===== src/rtl/f8_dot_seq.sv =====
// f8_dot_seq: sequential Float8 dot product over two 1-cycle-latency memories via an external multiplier.
// Optional F8_DOT_RELU_EN: negative accumulator results are forced to 0x00.
module f8_dot_seq #(
    parameter int LEN_W = 4,
    parameter int ACC_W = 16
) (
    input  logic             iClk,
    input  logic             iRst,
    input  logic             iStart,
    input  logic [LEN_W-1:0] iLen,
    output logic             oRdEn,
    output logic [LEN_W-1:0] oAddr,
    input  logic [7:0]       iWgt,
    input  logic [7:0]       iAct,
    output logic [7:0]       oMulA,
    output logic [7:0]       oMulB,
    input  logic [7:0]       iMulP,
    output logic             oBusy,
    output logic             oValid,
    output logic [7:0]       oResult,
    input  logic             iAck
);
    typedef enum logic [1:0] {IDLE, RUN, DRAIN, DONE} state_t;
    localparam logic signed [ACC_W:0] SAT = {2'b00, {(ACC_W-1){1'b1}}};

    state_t state_q, state_d;
    logic [LEN_W-1:0] len_q, len_d, addr_q, addr_d;
    logic drain_q, drain_d, v1_q, v1_d, v2_q, v2_d;
    logic [7:0] mul_a_q, mul_a_d, mul_b_q, mul_b_d, result_q, result_d;
    logic signed [ACC_W-1:0] acc_q, acc_d, prod;
    logic signed [ACC_W:0] sum, sat;
    logic [ACC_W-1:0] mag;
    logic [6:0] mag7;
    logic start, last;

    assign start = (state_q == IDLE) && iStart;
    assign last  = addr_q == len_q - LEN_W'(1);

    always_ff @(posedge iClk or posedge iRst) begin
        if (iRst) state_q <= IDLE;
        else      state_q <= state_d;
    end

    always_comb begin
        state_d = state_q;
        case (state_q)
            IDLE:    state_d = iStart ? ((iLen == '0) ? DONE : RUN) : IDLE;
            RUN:     state_d = last ? DRAIN : RUN;
            DRAIN:   state_d = drain_q ? DONE : DRAIN;
            default: state_d = iAck ? IDLE : DONE;
        endcase
    end

    always_comb begin
        oBusy  = (state_q == RUN) || (state_q == DRAIN);
        oValid = state_q == DONE;
        oRdEn  = state_q == RUN;
    end

    // Pipe: read issue -> memory data (v1) -> multiplier operands (v2) -> accumulate
    always_comb begin
        len_d    = start ? iLen : len_q;
        addr_d   = (state_q == RUN && !last) ? addr_q + LEN_W'(1) : '0;
        drain_d  = (state_q == DRAIN) && !drain_q;
        v1_d     = state_q == RUN;
        v2_d     = v1_q;
        mul_a_d  = v1_q ? iWgt : 8'h00;
        mul_b_d  = v1_q ? iAct : 8'h00;
        prod     = (iMulP == 8'h80) ? ACC_W'(128) :
                   iMulP[7] ? -ACC_W'(iMulP[6:0]) : ACC_W'(iMulP[6:0]);
        sum      = {acc_q[ACC_W-1], acc_q} + {prod[ACC_W-1], prod};
        sat      = (sum > SAT) ? SAT : ((sum < -SAT) ? -SAT : sum);
        acc_d    = start ? '0 : (v2_q ? sat[ACC_W-1:0] : acc_q);
        mag      = acc_d[ACC_W-1] ? -acc_d : acc_d;
        mag7     = (mag > ACC_W'(127)) ? 7'h7F : mag[6:0];
        result_d = result_q;
        if (state_d == DONE && state_q != DONE) begin
`ifdef F8_DOT_RELU_EN
            result_d = acc_d[ACC_W-1] ? 8'h00 : {1'b0, mag7};
`else
            result_d = {acc_d[ACC_W-1], mag7};
`endif
        end
    end

    always_ff @(posedge iClk or posedge iRst) begin
        if (iRst) begin
            len_q    <= '0;
            addr_q   <= '0;
            drain_q  <= 1'b0;
            v1_q     <= 1'b0;
            v2_q     <= 1'b0;
            mul_a_q  <= '0;
            mul_b_q  <= '0;
            acc_q    <= '0;
            result_q <= '0;
        end else begin
            len_q    <= len_d;
            addr_q   <= addr_d;
            drain_q  <= drain_d;
            v1_q     <= v1_d;
            v2_q     <= v2_d;
            mul_a_q  <= mul_a_d;
            mul_b_q  <= mul_b_d;
            acc_q    <= acc_d;
            result_q <= result_d;
        end
    end

    assign oAddr   = addr_q;
    assign oMulA   = mul_a_q;
    assign oMulB   = mul_b_q;
    assign oResult = result_q;
endmodule

===== config.mk =====
export PLATFORM = ihp-sg13g2
export DESIGN_NAME = f8_dot_seq
export DESIGN_NICKNAME = d
export VERILOG_FILES = /design/src/rtl/f8_dot_seq.sv
export SDC_FILE = /design/constraint.sdc
export NUM_CORES = 1
export LEC_CHECK = 0
export CAP_MARGIN = 10
export CORE_ASPECT_RATIO = 0.75
export CORE_MARGIN = 25
export CORE_UTILIZATION = 30
export CTS_CLUSTER_SIZE = 8
export DETAILED_ROUTE_END_ITERATION = 8
export DONT_BUFFER_PORTS = 1
export HOLD_SLACK_MARGIN = 0.08
export MAX_ROUTING_LAYER = Metal4
export SLEW_MARGIN = 20
export SYNTH_ARGS = -nofsm -noshare
export SYNTH_HDL_FRONTEND = slang
export SYNTH_SLANG_ARGS = --single-unit

===== constraint.sdc =====
create_clock -name iClk -period 3 [get_ports iClk]
set_clock_uncertainty 0.05 [all_clocks]
set_input_delay 0.15 -clock iClk [delete_from_list [all_inputs] [get_ports iClk]]
set_output_delay 0.15 -clock iClk [all_outputs]
set_load 0.02 [all_outputs]

==> impl_metrics.csv, run 1 <==
group,metric,value,unit
power,intPower,2.057,mW
routing,drt_drc_violations_left,0,
place,place.detailed.instances,593,
worst_setup_path,crit_path_cell_trace,"inv_1 > nor2_1 > a221oi_1 > a21oi_1 > nand2b_1 > buf_1 > o21ai_1 > a21oi_1 > nor4_1 > nand4_1 > nand4_1 > nor3_2 > nand3b_1 > a221oi_1 > buf_2 > a22oi_1",
floorplan,core_area,0.02541,mm^2
routing,post_drt_via_cell_ratio,6.534,
worst_setup_path,crit_path_max_incr_delay,300,ps
cells_and_area,finalNetCount,672,
cts,worst_setup_hold_path_clk_slew,30,ps
job,max_cap_violations,0,
power,power.density_cell_area,383.0,mW/mm^2
power,combinationalPowerShare,43.2,%
worst_setup_path,crit_required,3000,ps
synth,syn-mean-instance-area,13.41,um^2
cells_and_area,fillCellCount,1701,
routing,metal4_wirelength,301,um
timing,number_of_hold_violations_in_the_final_report,0,
synth,mappedNetlistArea,0.007887,mm^2
routing,post_route_ant_nets,0,
power,seq_power_share,44.8,%
place,io_buffers,0,
routing,wire_per_inst,27.84,um
cells_and_area,post_route_cells_drive_above_1_share,4.680,%
global_route,grt-ovfl-total,0,
place,placement.cell_area,0.007811,mm^2
cells_and_area,number_of_diodes_added_for_antenna_fixing,0,
synth,synth-seq-area-share,32.92,%
global_route,first_global_vias,4342,
floorplan,well_tap_count,0,
power,clkPwrFrac,11.9,%
worst_setup_path,worstPathArrival,2790,ps
power,power_switching_share,36.93,%
floorplan,floorplan.initialDensity,31.04,%
run_status,status,"finished, final reports clean",
timing,max_slew.worst_pin.slew,331.7,ps
worst_setup_path,reg2reg_setup_slack,210,ps
floorplan,dieArea,0.04517,mm^2
global_route,grt_util_all_layers,7.182,%
cts,clk-insertion-delay-late,170,ps
cells_and_area,post_layout_nonfiller_instances,641,
timing,maxSlewViolCount,0,
cells_and_area,fin_util,33.53,%
floorplan,boundaryPins,63,
floorplan,chipWidth,237.2,um
cts,clock_tree.htree_level_count,3,
timing,setup-tns-final,0,ps
worst_setup_path,startpoint_type,"flip-flop",
routing,route.layer.metal2.wl,8824,um
cts,clock_tree_from_tritoncts,"built",
timing,fin_worst_hold_slack,101.4,ps
routing,wl_metal3,8719,um
worst_setup_path,type_of_the_worst_setup_path,"flip-flop to flip-flop",
global_route,first_pass_grt_wire_length,27810,um
synth,yosys_warnings,1,
floorplan,die_y,190.4,um
timing,setup_failing_eps_final,0,
cells_and_area,area_delta_synth_final,8.006,%
global_route,grt_start_max_net_pins,33,
cts,clkSinkCount,53,
timing,achievable-frequency,358.6,MHz
worst_setup_path,type_of_destination_of_the_critical_path,"flip-flop",
power,cellLeakagePower,1089,nW
floorplan,rows,36,
synth,synth_fp_nets,620,
cts,cts-buffers-inserted,9,
global_route,number_of_antenna_violations_at_the_first_check_in_global_routing,0,
timing,min_period,2789,ps
timing,post-route-period-util,92.96,%
synth,synth_cells,588,
hold_path,type_of_the_most_critical_hold_path,"input port to flip-flop",
timing,relSlewSlack,86.77,%
power,ir_drop,0.004538,V
cells_and_area,final_cell_area,0.008519,mm^2
place,dp_hpwl,14200,um
cts,clk_path_buf_depth,2,
worst_setup_path,worstPathMaxFanout,8,
synth,synth-main-ff-cell,"dfrbpq_1",
routing,first_pass_iters,5,
synth,synth.lib_cells_used.distinct,36,
worst_setup_path,timing.critical_path.slowest_stage_cell,"a221oi_1",
cts,master_cell_of_the_clock_root_buffer,"buf_8",
power,p_switching,1.205,mW
synth,ys_seq_elements,53,
routing,routed_wirelength,17850,um
timing,drv_fanout,0,
routing,dr_total_vias,4188,
timing,unrepaired_setup_endpoints_after_global_routing,"false",
place,gp_congestion,0.6159,
routing,initialDrtViolationCount,255,
## cells in the final DEF (no fill, tap or decap), types with 11 or more instances in the layout
| master | n |
|---|---|
| a22oi_1 | 17 |
| inv_1 | 40 |
| nand2_1 | 42 |
| o21ai_1 | 45 |
| nand2b_1 | 18 |
| dlygate4sd3_1 | 21 |
| nor3_1 | 26 |
| a21oi_1 | 42 |
| nor4_1 | 11 |
| nor2_1 | 41 |
| or2_1 | 11 |
| buf_1 | 61 |
| a221oi_1 | 17 |
| a21o_1 | 15 |
| nand4_1 | 12 |
| xnor2_1 | 26 |
| dfrbpq_1 | 51 |
| nor2b_1 | 11 |
| and2_1 | 36 |
| nand3_1 | 17 |
## worst max-delay path: cells and delay by family, from the launching register on
family	cells	cell delay, ps
DFF	1	260
buffers and inverters	3	450
and+or+nand+nor	7	950
AOI/OAI and AO/OA	6	930
## routing by layer
| layer | vias to the layer above | GRT usage, % | part of all wire [%] |
|---|---|---|---|
| Metal1 | 2185 | - | - |
| Metal5 | - | - | 0 |
| Metal4 | 0 | 0.04802 | 1.7 |
| Metal2 | 1948 | 11.52 | 49 |
| Metal3 | 55 | 9.415 | 49 |
## path summary, 6_finish.rpt
path | startpoint | to | cells after the start
max in group asynchronous | iRst | oAddr[1] | 4
min in group asynchronous | iRst | oResult[0] | 1
min | iAck | state_q[0] | 3
max reg2reg | acc_q[7] | oResult[6] | 16
max | acc_q[7] | oResult[6] | 16
min reg2reg | drain_q | drain_q | 1
## synth_stat cells (all sizes together), types with 7 or more instances
master	count	share of area, %
buf	49	6.0
xor2	9	1.7
nor2b	12	1.4
and4	7	1.3
nor2	42	3.9
a22oi	17	2.3
nand2	44	4.1
and2	36	4.1
mux2	9	2.1
nand4	12	1.7
dfrbpq	53	33
nand2b	20	2.4
a21o	15	2.4
nor3	27	3.2
xnor2	26	4.8
o21ai	45	5.2
inv	37	2.6
a221oi	17	3.1
nand3b	10	1.6
nor4	13	2.1
nand3	17	2.0
or2	11	1.3
a21oi	44	5.2
and3	7	1.1
## state kept, by name, summed over array words and instances (netlist names)
name / flops
oMulB: 8
drain_q: 1
oResult: 8
len_q: 4
oMulA: 8
state_q: 2
v2_q: 1
v1_q: 1
oAddr: 4
acc_q: 16
## power groups by stage
stage | combinational, mW | sequential, mW | clock [mW]
floorplan | 1.15 | 1.35 | 0
global placement | 1.34 | 1.47 | 0
detailed placement | 1.34 | 1.48 | 0
CTS | 1.37 | 1.47 | 0.402
global route | 1.56 | 1.49 | 0.423
finish | 1.41 | 1.46 | 0.389
## layout make-up
class                   count  area (um^2)  share of cell area, %
clock buffers               9        212.3                  2.492
clock inverters             3        16.33                 0.1917
inverters                  37        201.4                  2.364
multi-input cells         449         4616                  54.19
flip-flops and latches     53         2600                  30.52
repair buffers             90        872.7                  10.24
## what timing repair did
action	4_1_cts	5_1_grt
gates resized for setup	0	3
hold buffers	21	0
endpoints found under the setup margin	0	7
setup buffers	0	15
endpoints found under the hold margin	21	0
## metrics by stage
| stage | power [mW] | worst slack [ps] |
|---|---|---|
| final | 3.263 | 211.2 |
| after floorplan | 2.504 | 431.3 |
| after CTS | 3.235 | 62.89 |
| after global routing | 3.473 | 0.9173 |
| after global placement | 2.814 | 104.3 |
| after detailed placement | 2.816 | 42.77 |
## kinds of logic after synthesis
group	count (synthesis)	synth area share (%)
DFF	53	32.92
AOI/OAI and AO/OA	138	18.26
muxes	9	2.071
xor gates and xnor gates	35	6.442
buffers and inverters	86	8.558
and+or+nand+nor	267	31.75
No activity file was read; power rests on OpenSTA's default activity.
==> inputs of run 2 (changes only) <==
- clock period: 3 -> 2.4 ns (I/O delays scaled with it)
==> run 2 against run 1 <==
Effect of this change: the run now ends with negative setup slack unresolved; first-iteration DRC count is 5.5% higher; non-clock buffer count rose by 133; global-route usage grew 0.93 points; highest routed layer unchanged.
==> impl_metrics.csv, run 2 (same netlist as run 1, synthesis figures left out) <==
group,metric,value,unit
cts,master_cell_of_the_clock_root_buffer,"buf_8",
power,intPower,2.892,mW
floorplan,boundaryPins,63,
cts,clk-insertion-delay-late,170,ps
worst_setup_path,reg2reg_setup_slack,-220,ps
worst_setup_path,startpoint_type,"flip-flop",
worst_setup_path,regToRegStartpoint,"acc_q[6]",
timing,post-route-period-util,109.0,%
routing,routed_wirelength,19580,um
cells_and_area,number_of_diodes_added_for_antenna_fixing,0,
cells_and_area,finalNetCount,805,
worst_setup_path,r2r_end,"oResult[0]",
cts,clkSinkCount,53,
power,clkPwrFrac,10.7,%
place,dp_hpwl,15370,um
worst_setup_path,type_of_the_worst_setup_path,"flip-flop to flip-flop",
cts,clk_path_buf_depth,2,
timing,setup_failing_eps_final,8,
floorplan,chipWidth,237.2,um
worst_setup_path,crit_path_cell_trace,"xor2_1 > nor2_1 > a221oi_1 > buf_2 > a21oi_1 > nand2b_2 > buf_2 > o21ai_1 > buf_1 > buf_1 > o21ai_1 > a221oi_1 > and4_1 > and2_1 > o21ai_1 > a221oi_1 > buf_2 > a22oi_1",
place,gp_congestion,0.6142,
floorplan,core_area,0.02541,mm^2
worst_setup_path,worst_path_dominant_cell_family,"compound AO/OA/AOI/OAI gates",
timing,max_slew.worst_pin.slew,267.5,ps
power,p_switching,1.667,mW
floorplan,well_tap_count,0,
cts,cts-buffers-inserted,9,
power,combinationalPowerShare,49.6,%
cts,clock_tree_from_tritoncts,"built",
place,io_buffers,0,
cells_and_area,mostFrequentLayoutCells,"buf_1, dfrbpq_1, o21ai_1, nand2_1",
global_route,grt-ovfl-total,0,
power,ir_drop,0.005123,V
cts,clock_tree.htree_level_count,3,
hold_path,type_of_the_most_critical_hold_path,"input port to asynchronous set/reset pin",
routing,dr_total_vias,4722,
power,p_total,4.560,mW
cells_and_area,post_route_cells_drive_above_1_share,10.34,%
floorplan,dieArea,0.04517,mm^2
worst_setup_path,type_of_destination_of_the_critical_path,"flip-flop",
timing,worst_slack,-217.1,ps
timing,number_of_hold_violations_in_the_final_report,0,
routing,post_drt_via_cell_ratio,6.101,
cts,worst_setup_hold_path_clk_slew,30,ps
global_route,first_pass_grt_wire_length,31350,um
power,cellLeakagePower,1024,nW
power,power_switching_share,36.55,%
routing,initialDrtViolationCount,269,
cells_and_area,area_delta_synth_final,23.37,%
timing,maxSlewViolCount,0,
worst_setup_path,worstPathMaxFanout,7,
timing,relSlewSlack,89.33,%
worst_setup_path,crit_path_max_incr_delay,220,ps
cells_and_area,layout_commonest_cell,"buf_1",
worst_setup_path,worstPathArrival,2620,ps
run_status,violated_checks,"negative setup slack",
global_route,grt_util_all_layers,8.114,%
floorplan,die_y,190.4,um
routing,first_pass_iters,4,
power,power.density_cell_area,468.6,mW/mm^2
worst_setup_path,timing.critical_path.slowest_stage_cell,"o21ai_1",
power,seq_power_share,39.6,%
cells_and_area,fillCellCount,1645,
worst_setup_path,cells_on_worst_reg2reg_path,18,
timing,drv_fanout,0,
routing,wire_per_inst,25.29,um
cells_and_area,max_flop_register,"acc_q",
timing,fin_worst_hold_slack,100.5,ps
routing,drt_drc_violations_left,0,
global_route,number_of_antenna_violations_at_the_first_check_in_global_routing,0,
floorplan,floorplan.initialDensity,31.04,%
worst_setup_path,timing.critical_path.buf_inv,5,
global_route,grt_start_max_net_pins,33,
worst_setup_path,crit_required,2400,ps
timing,unrepaired_setup_endpoints_after_global_routing,"true",
floorplan,rows,36,
routing,post_route_ant_nets,0,
cells_and_area,largest_register_ff_count,16,
job,max_cap_violations,0,
run_status,status,"finished, violations left",
global_route,first_global_vias,4916,
timing,min_period,2617,ps
timing,achievable-frequency,382.1,MHz
-- run 2: worst reg2reg max path, stage delays in order, from the launching register on --
cell and delay [ps]:
dfrbpq_2 210, xor2_1 160, nor2_1 60, a221oi_1 150
buf_2 140, a21oi_1 50, nand2b_2 130, buf_2 110
o21ai_1 220, buf_1 160, buf_1 90, o21ai_1 80
a221oi_1 190, and4_1 200, and2_1 90, o21ai_1 50
a221oi_1 100, buf_2 160, a22oi_1 80
-- run 2: stage by stage --
step | TNS [ps] | utilization [%] | instance area, um^2 | cells | worst slack, ps
after CTS | -576.7 | 37.95 | 9642 | 766 | -96.42
after detailed placement | -2307 | 34.40 | 8740 | 711 | -319.3
final | -1421 | 38.30 | 9731 | 774 | -217.1
after global placement | -1512 | 34.40 | 8740 | 711 | -209.6
after global routing | -3066 | 38.30 | 9731 | 774 | -384.5
after floorplan | -470.8 | - | 7945 | 588 | -71.46
-- run 2: power by group through the flow --
stage	clock network (mW)	registers (mW)	logic, mW
after floorplan	0	1.69	1.46
after global placement	0	1.82	1.99
after detailed placement	0	1.82	2.00
after CTS	0.509	1.82	2.19
after global routing	0.539	1.84	2.51
final	0.490	1.81	2.26
-- run 2: worst max path at each step --
stage	slack (ps)	end	cells past startpoint	start
5_1_grt	-380	oResult[2]	18	acc_q[5]
4_1_cts	-100	oResult[2]	18	acc_q[1]
3_3_place_gp	-210	oResult[0]	20	iMulP[3]
3_5_place_dp	-320	oResult[1]	19	iMulP[3]
6_report	-220	oResult[0]	18	acc_q[6]
2_1_floorplan	-70	oResult[0]	19	iMulP[0]
-- run 2: final cells by class --
type	count	area, um^2	area share, %
multi-input cells	449	4752	48.83
flip-flops and latches	53	2605	26.78
repair buffers	223	1941	19.95
clock buffers	9	212.3	2.182
inverters	37	203.2	2.088
clock inverters	3	16.33	0.1678
-- run 2: routing by layer --
layer | GRT usage (%) | routed length (um)
Metal5 | - | 0
Metal4 | 0 | 497
Metal3 | 10.44 | 9474
Metal2 | 13.31 | 9603
-- run 2: timing repair --
action                                 in CTS  in global routing
endpoints found under the hold margin      22                  0
setup buffers                              22                 10
pin swaps                                  40                 18
gates cloned                                0                  0
setup endpoints to repair                   9                 11
resized for setup                          28                  9
hold buffers                               21                  0
==> inputs of run 3 (changes only) <==
- SKIP_LAST_GASP: not set -> 1
==> run 3 against run 2 <==
Effect of this change: the flow still finishes with violations (negative setup slack); first-iteration DRC count decreased by 3.3%; fmax increased by 0.24%; critical path depth unchanged; sequential share of layout area about the same; power about the same; register-to-register slack about the same; via count decreased by 0.13%; non-clock buffer count unchanged; global-route usage unchanged; sequential cell count unchanged; core utilization about the same; critical endpoint unchanged; largest cell class unchanged.
==> impl_metrics.csv, run 3 (same netlist as run 1, synthesis figures left out) <==
group,metric,value,unit
timing,maxSlewViolCount,0,
timing,relSlewSlack,89.33,%
timing,drv_fanout,0,
global_route,grt-ovfl-total,0,
cells_and_area,area_delta_synth_final,23.33,%
floorplan,die_y,190.4,um
place,dp_worst_setup_slack,-319.3,ps
cells_and_area,largest_register_ff_count,16,
floorplan,floorplan.initialDensity,31.04,%
cells_and_area,layout_commonest_cell,"buf_1",
routing,drt_drc_violations_left,0,
power,cellLeakagePower,1024,nW
worst_setup_path,crit_required,2400,ps
worst_setup_path,r2r_end,"oResult[0]",
floorplan,core_area,0.02541,mm^2
worst_setup_path,worstPathMaxFanout,7,
place,io_buffers,0,
global_route,number_of_antenna_violations_at_the_first_check_in_global_routing,0,
routing,first_pass_iters,4,
place,gp_congestion,0.6142,
cells_and_area,max_flop_register,"acc_q",
timing,max_slew.worst_pin.slew,267.5,ps
routing,initialDrtViolationCount,260,
routing,dr_total_vias,4716,
worst_setup_path,crit_path_max_incr_delay,220,ps
floorplan,chipWidth,237.2,um
routing,routed_wirelength,19590,um
worst_setup_path,timing.critical_path.slowest_stage_cell,"o21ai_1",
worst_setup_path,startpoint_type,"flip-flop",
timing,post-route-period-util,108.8,%
cts,clk-insertion-delay-late,170,ps
timing,number_of_hold_violations_in_the_final_report,0,
cells_and_area,post_route_cells_drive_above_1_share,10.21,%
hold_path,type_of_the_most_critical_hold_path,"input port to asynchronous set/reset pin",
timing,worst_slack,-210.8,ps
timing,setup_failing_eps_final,8,
routing,route.layer.metal2.wl,9658,um
worst_setup_path,worstPathArrival,2610,ps
floorplan,well_tap_count,0,
global_route,grt_start_max_net_pins,33,
power,p_total,4.558,mW
worst_setup_path,cells_on_worst_reg2reg_path,18,
cells_and_area,post_layout_nonfiller_instances,774,
power,power.density_cell_area,468.6,mW/mm^2
worst_setup_path,type_of_destination_of_the_critical_path,"flip-flop",
worst_setup_path,type_of_the_worst_setup_path,"flip-flop to flip-flop",
cts,clk_path_buf_depth,2,
timing,achievable-frequency,383.0,MHz
worst_setup_path,reg2reg_setup_slack,-210,ps
worst_setup_path,regToRegStartpoint,"acc_q[6]",
job,max_cap_violations,0,
cts,clkSinkCount,53,
routing,wl_metal3,9499,um
cts,worst_setup_hold_path_clk_slew,30,ps
cts,clock_tree_from_tritoncts,"built",
floorplan,dieArea,0.04517,mm^2
global_route,grt_util_all_layers,8.114,%
global_route,first_pass_grt_wire_length,31350,um
timing,unrepaired_setup_endpoints_after_global_routing,"true",
routing,post_drt_via_cell_ratio,6.093,
cells_and_area,mostFrequentLayoutCells,"buf_1, dfrbpq_1, o21ai_1, nand2_1, nor2_1",
cts,clock_tree.htree_level_count,3,
global_route,first_global_vias,4916,
cts,cts-buffers-inserted,9,
cells_and_area,number_of_diodes_added_for_antenna_fixing,0,
place,place.detailed.instances,711,
cts,master_cell_of_the_clock_root_buffer,"buf_8",
place,dp_hpwl,15370,um
timing,min_period,2611,ps
worst_setup_path,crit_path_cell_trace,"xor2_1 > nor2_1 > a221oi_1 > buf_2 > a21oi_1 > nand2b_2 > buf_2 > o21ai_1 > buf_1 > buf_1 > o21ai_1 > a221oi_1 > and4_1 > and2_1 > o21ai_1 > a221oi_1 > buf_2 > a22oi_1",
worst_setup_path,worstSetupStartpoint,"acc_q[6]",
cells_and_area,finalNetCount,805,
floorplan,boundaryPins,63,
power,ir_drop,0.005095,V
run_status,violated_checks,"negative setup slack",
routing,wire_per_inst,25.31,um
run_status,status,"finished, violations left",
routing,post_route_ant_nets,0,
routing,metal4_wirelength,429,um
floorplan,rows,36,
-- run 3: cell types whose count changed in the layout (fill, tap and decap cells not counted) --
| cell | change |
|---|---|
| nor2_1 | +1 |
| nor2_2 | -1 |
-- run 3: worst max-delay path: cells and delay by family (launching register included) --
kind                      cells  cell delay, ps
DFF                           1             210
xor gates and xnor gates      1             160
AOI/OAI and AO/OA             8             920
and+or+nand+nor               4             480
buffers and inverters         5             660
-- run 3: through the flow --
stage | TNS (ps) | cell area [um^2] | hold WS (ps) | util [%]
2_1_floorplan | -470.8 | 7945 | 141.1 | -
3_3_place_gp | -1512 | 8740 | 157.8 | 34.40
3_5_place_dp | -2307 | 8740 | 159.5 | 34.40
4_1_cts | -576.7 | 9642 | 87.88 | 37.95
5_1_grt | -3118 | 9727 | 84.84 | 38.28
6_report | -1375 | 9727 | 100.5 | 38.28
-- run 3: layout make-up --
type,count,area [um^2]
fillers,1646,15680
multi-input cells,449,4748
flip-flops and latches,53,2605
repair buffers,223,1941
clock buffers,9,212.3
inverters,37,203.2
clock inverters,3,16.33
-- run 3: worst max-delay path by stage --
stage	end	cells after the start
CTS	oResult[2]	18
global route	oResult[2]	18
finish	oResult[0]	18
detailed placement	oResult[1]	19
floorplan	oResult[0]	19
global placement	oResult[0]	20
-- run 3: per-layer routing --
metal	vias up	track usage [%]	share of wire, %
Metal1	2444	-	-
Metal2	2165	13.31	49
Metal3	107	10.44	48
Metal4	0	0	2.2
Metal5	-	-	0
-- run 3: power by group --
part / total (mW) / switching, mW / internal, mW
logic: 2.26 / 1.22 / 1.04
registers: 1.81 / 0.237 / 1.57
clock network: 0.490 / 0.210 / 0.280
total: 4.56 / 1.67 / 2.89
-- run 3: what timing repair did --
| item | CTS | global route |
|---|---|---|
| setup buffers | 22 | 10 |
| hold buffers | 21 | 0 |
| gates resized for setup | 28 | 8 |
| pin swaps | 40 | 17 |
| hold endpoints to repair | 22 | 0 |
| setup endpoints to repair | 9 | 11 |
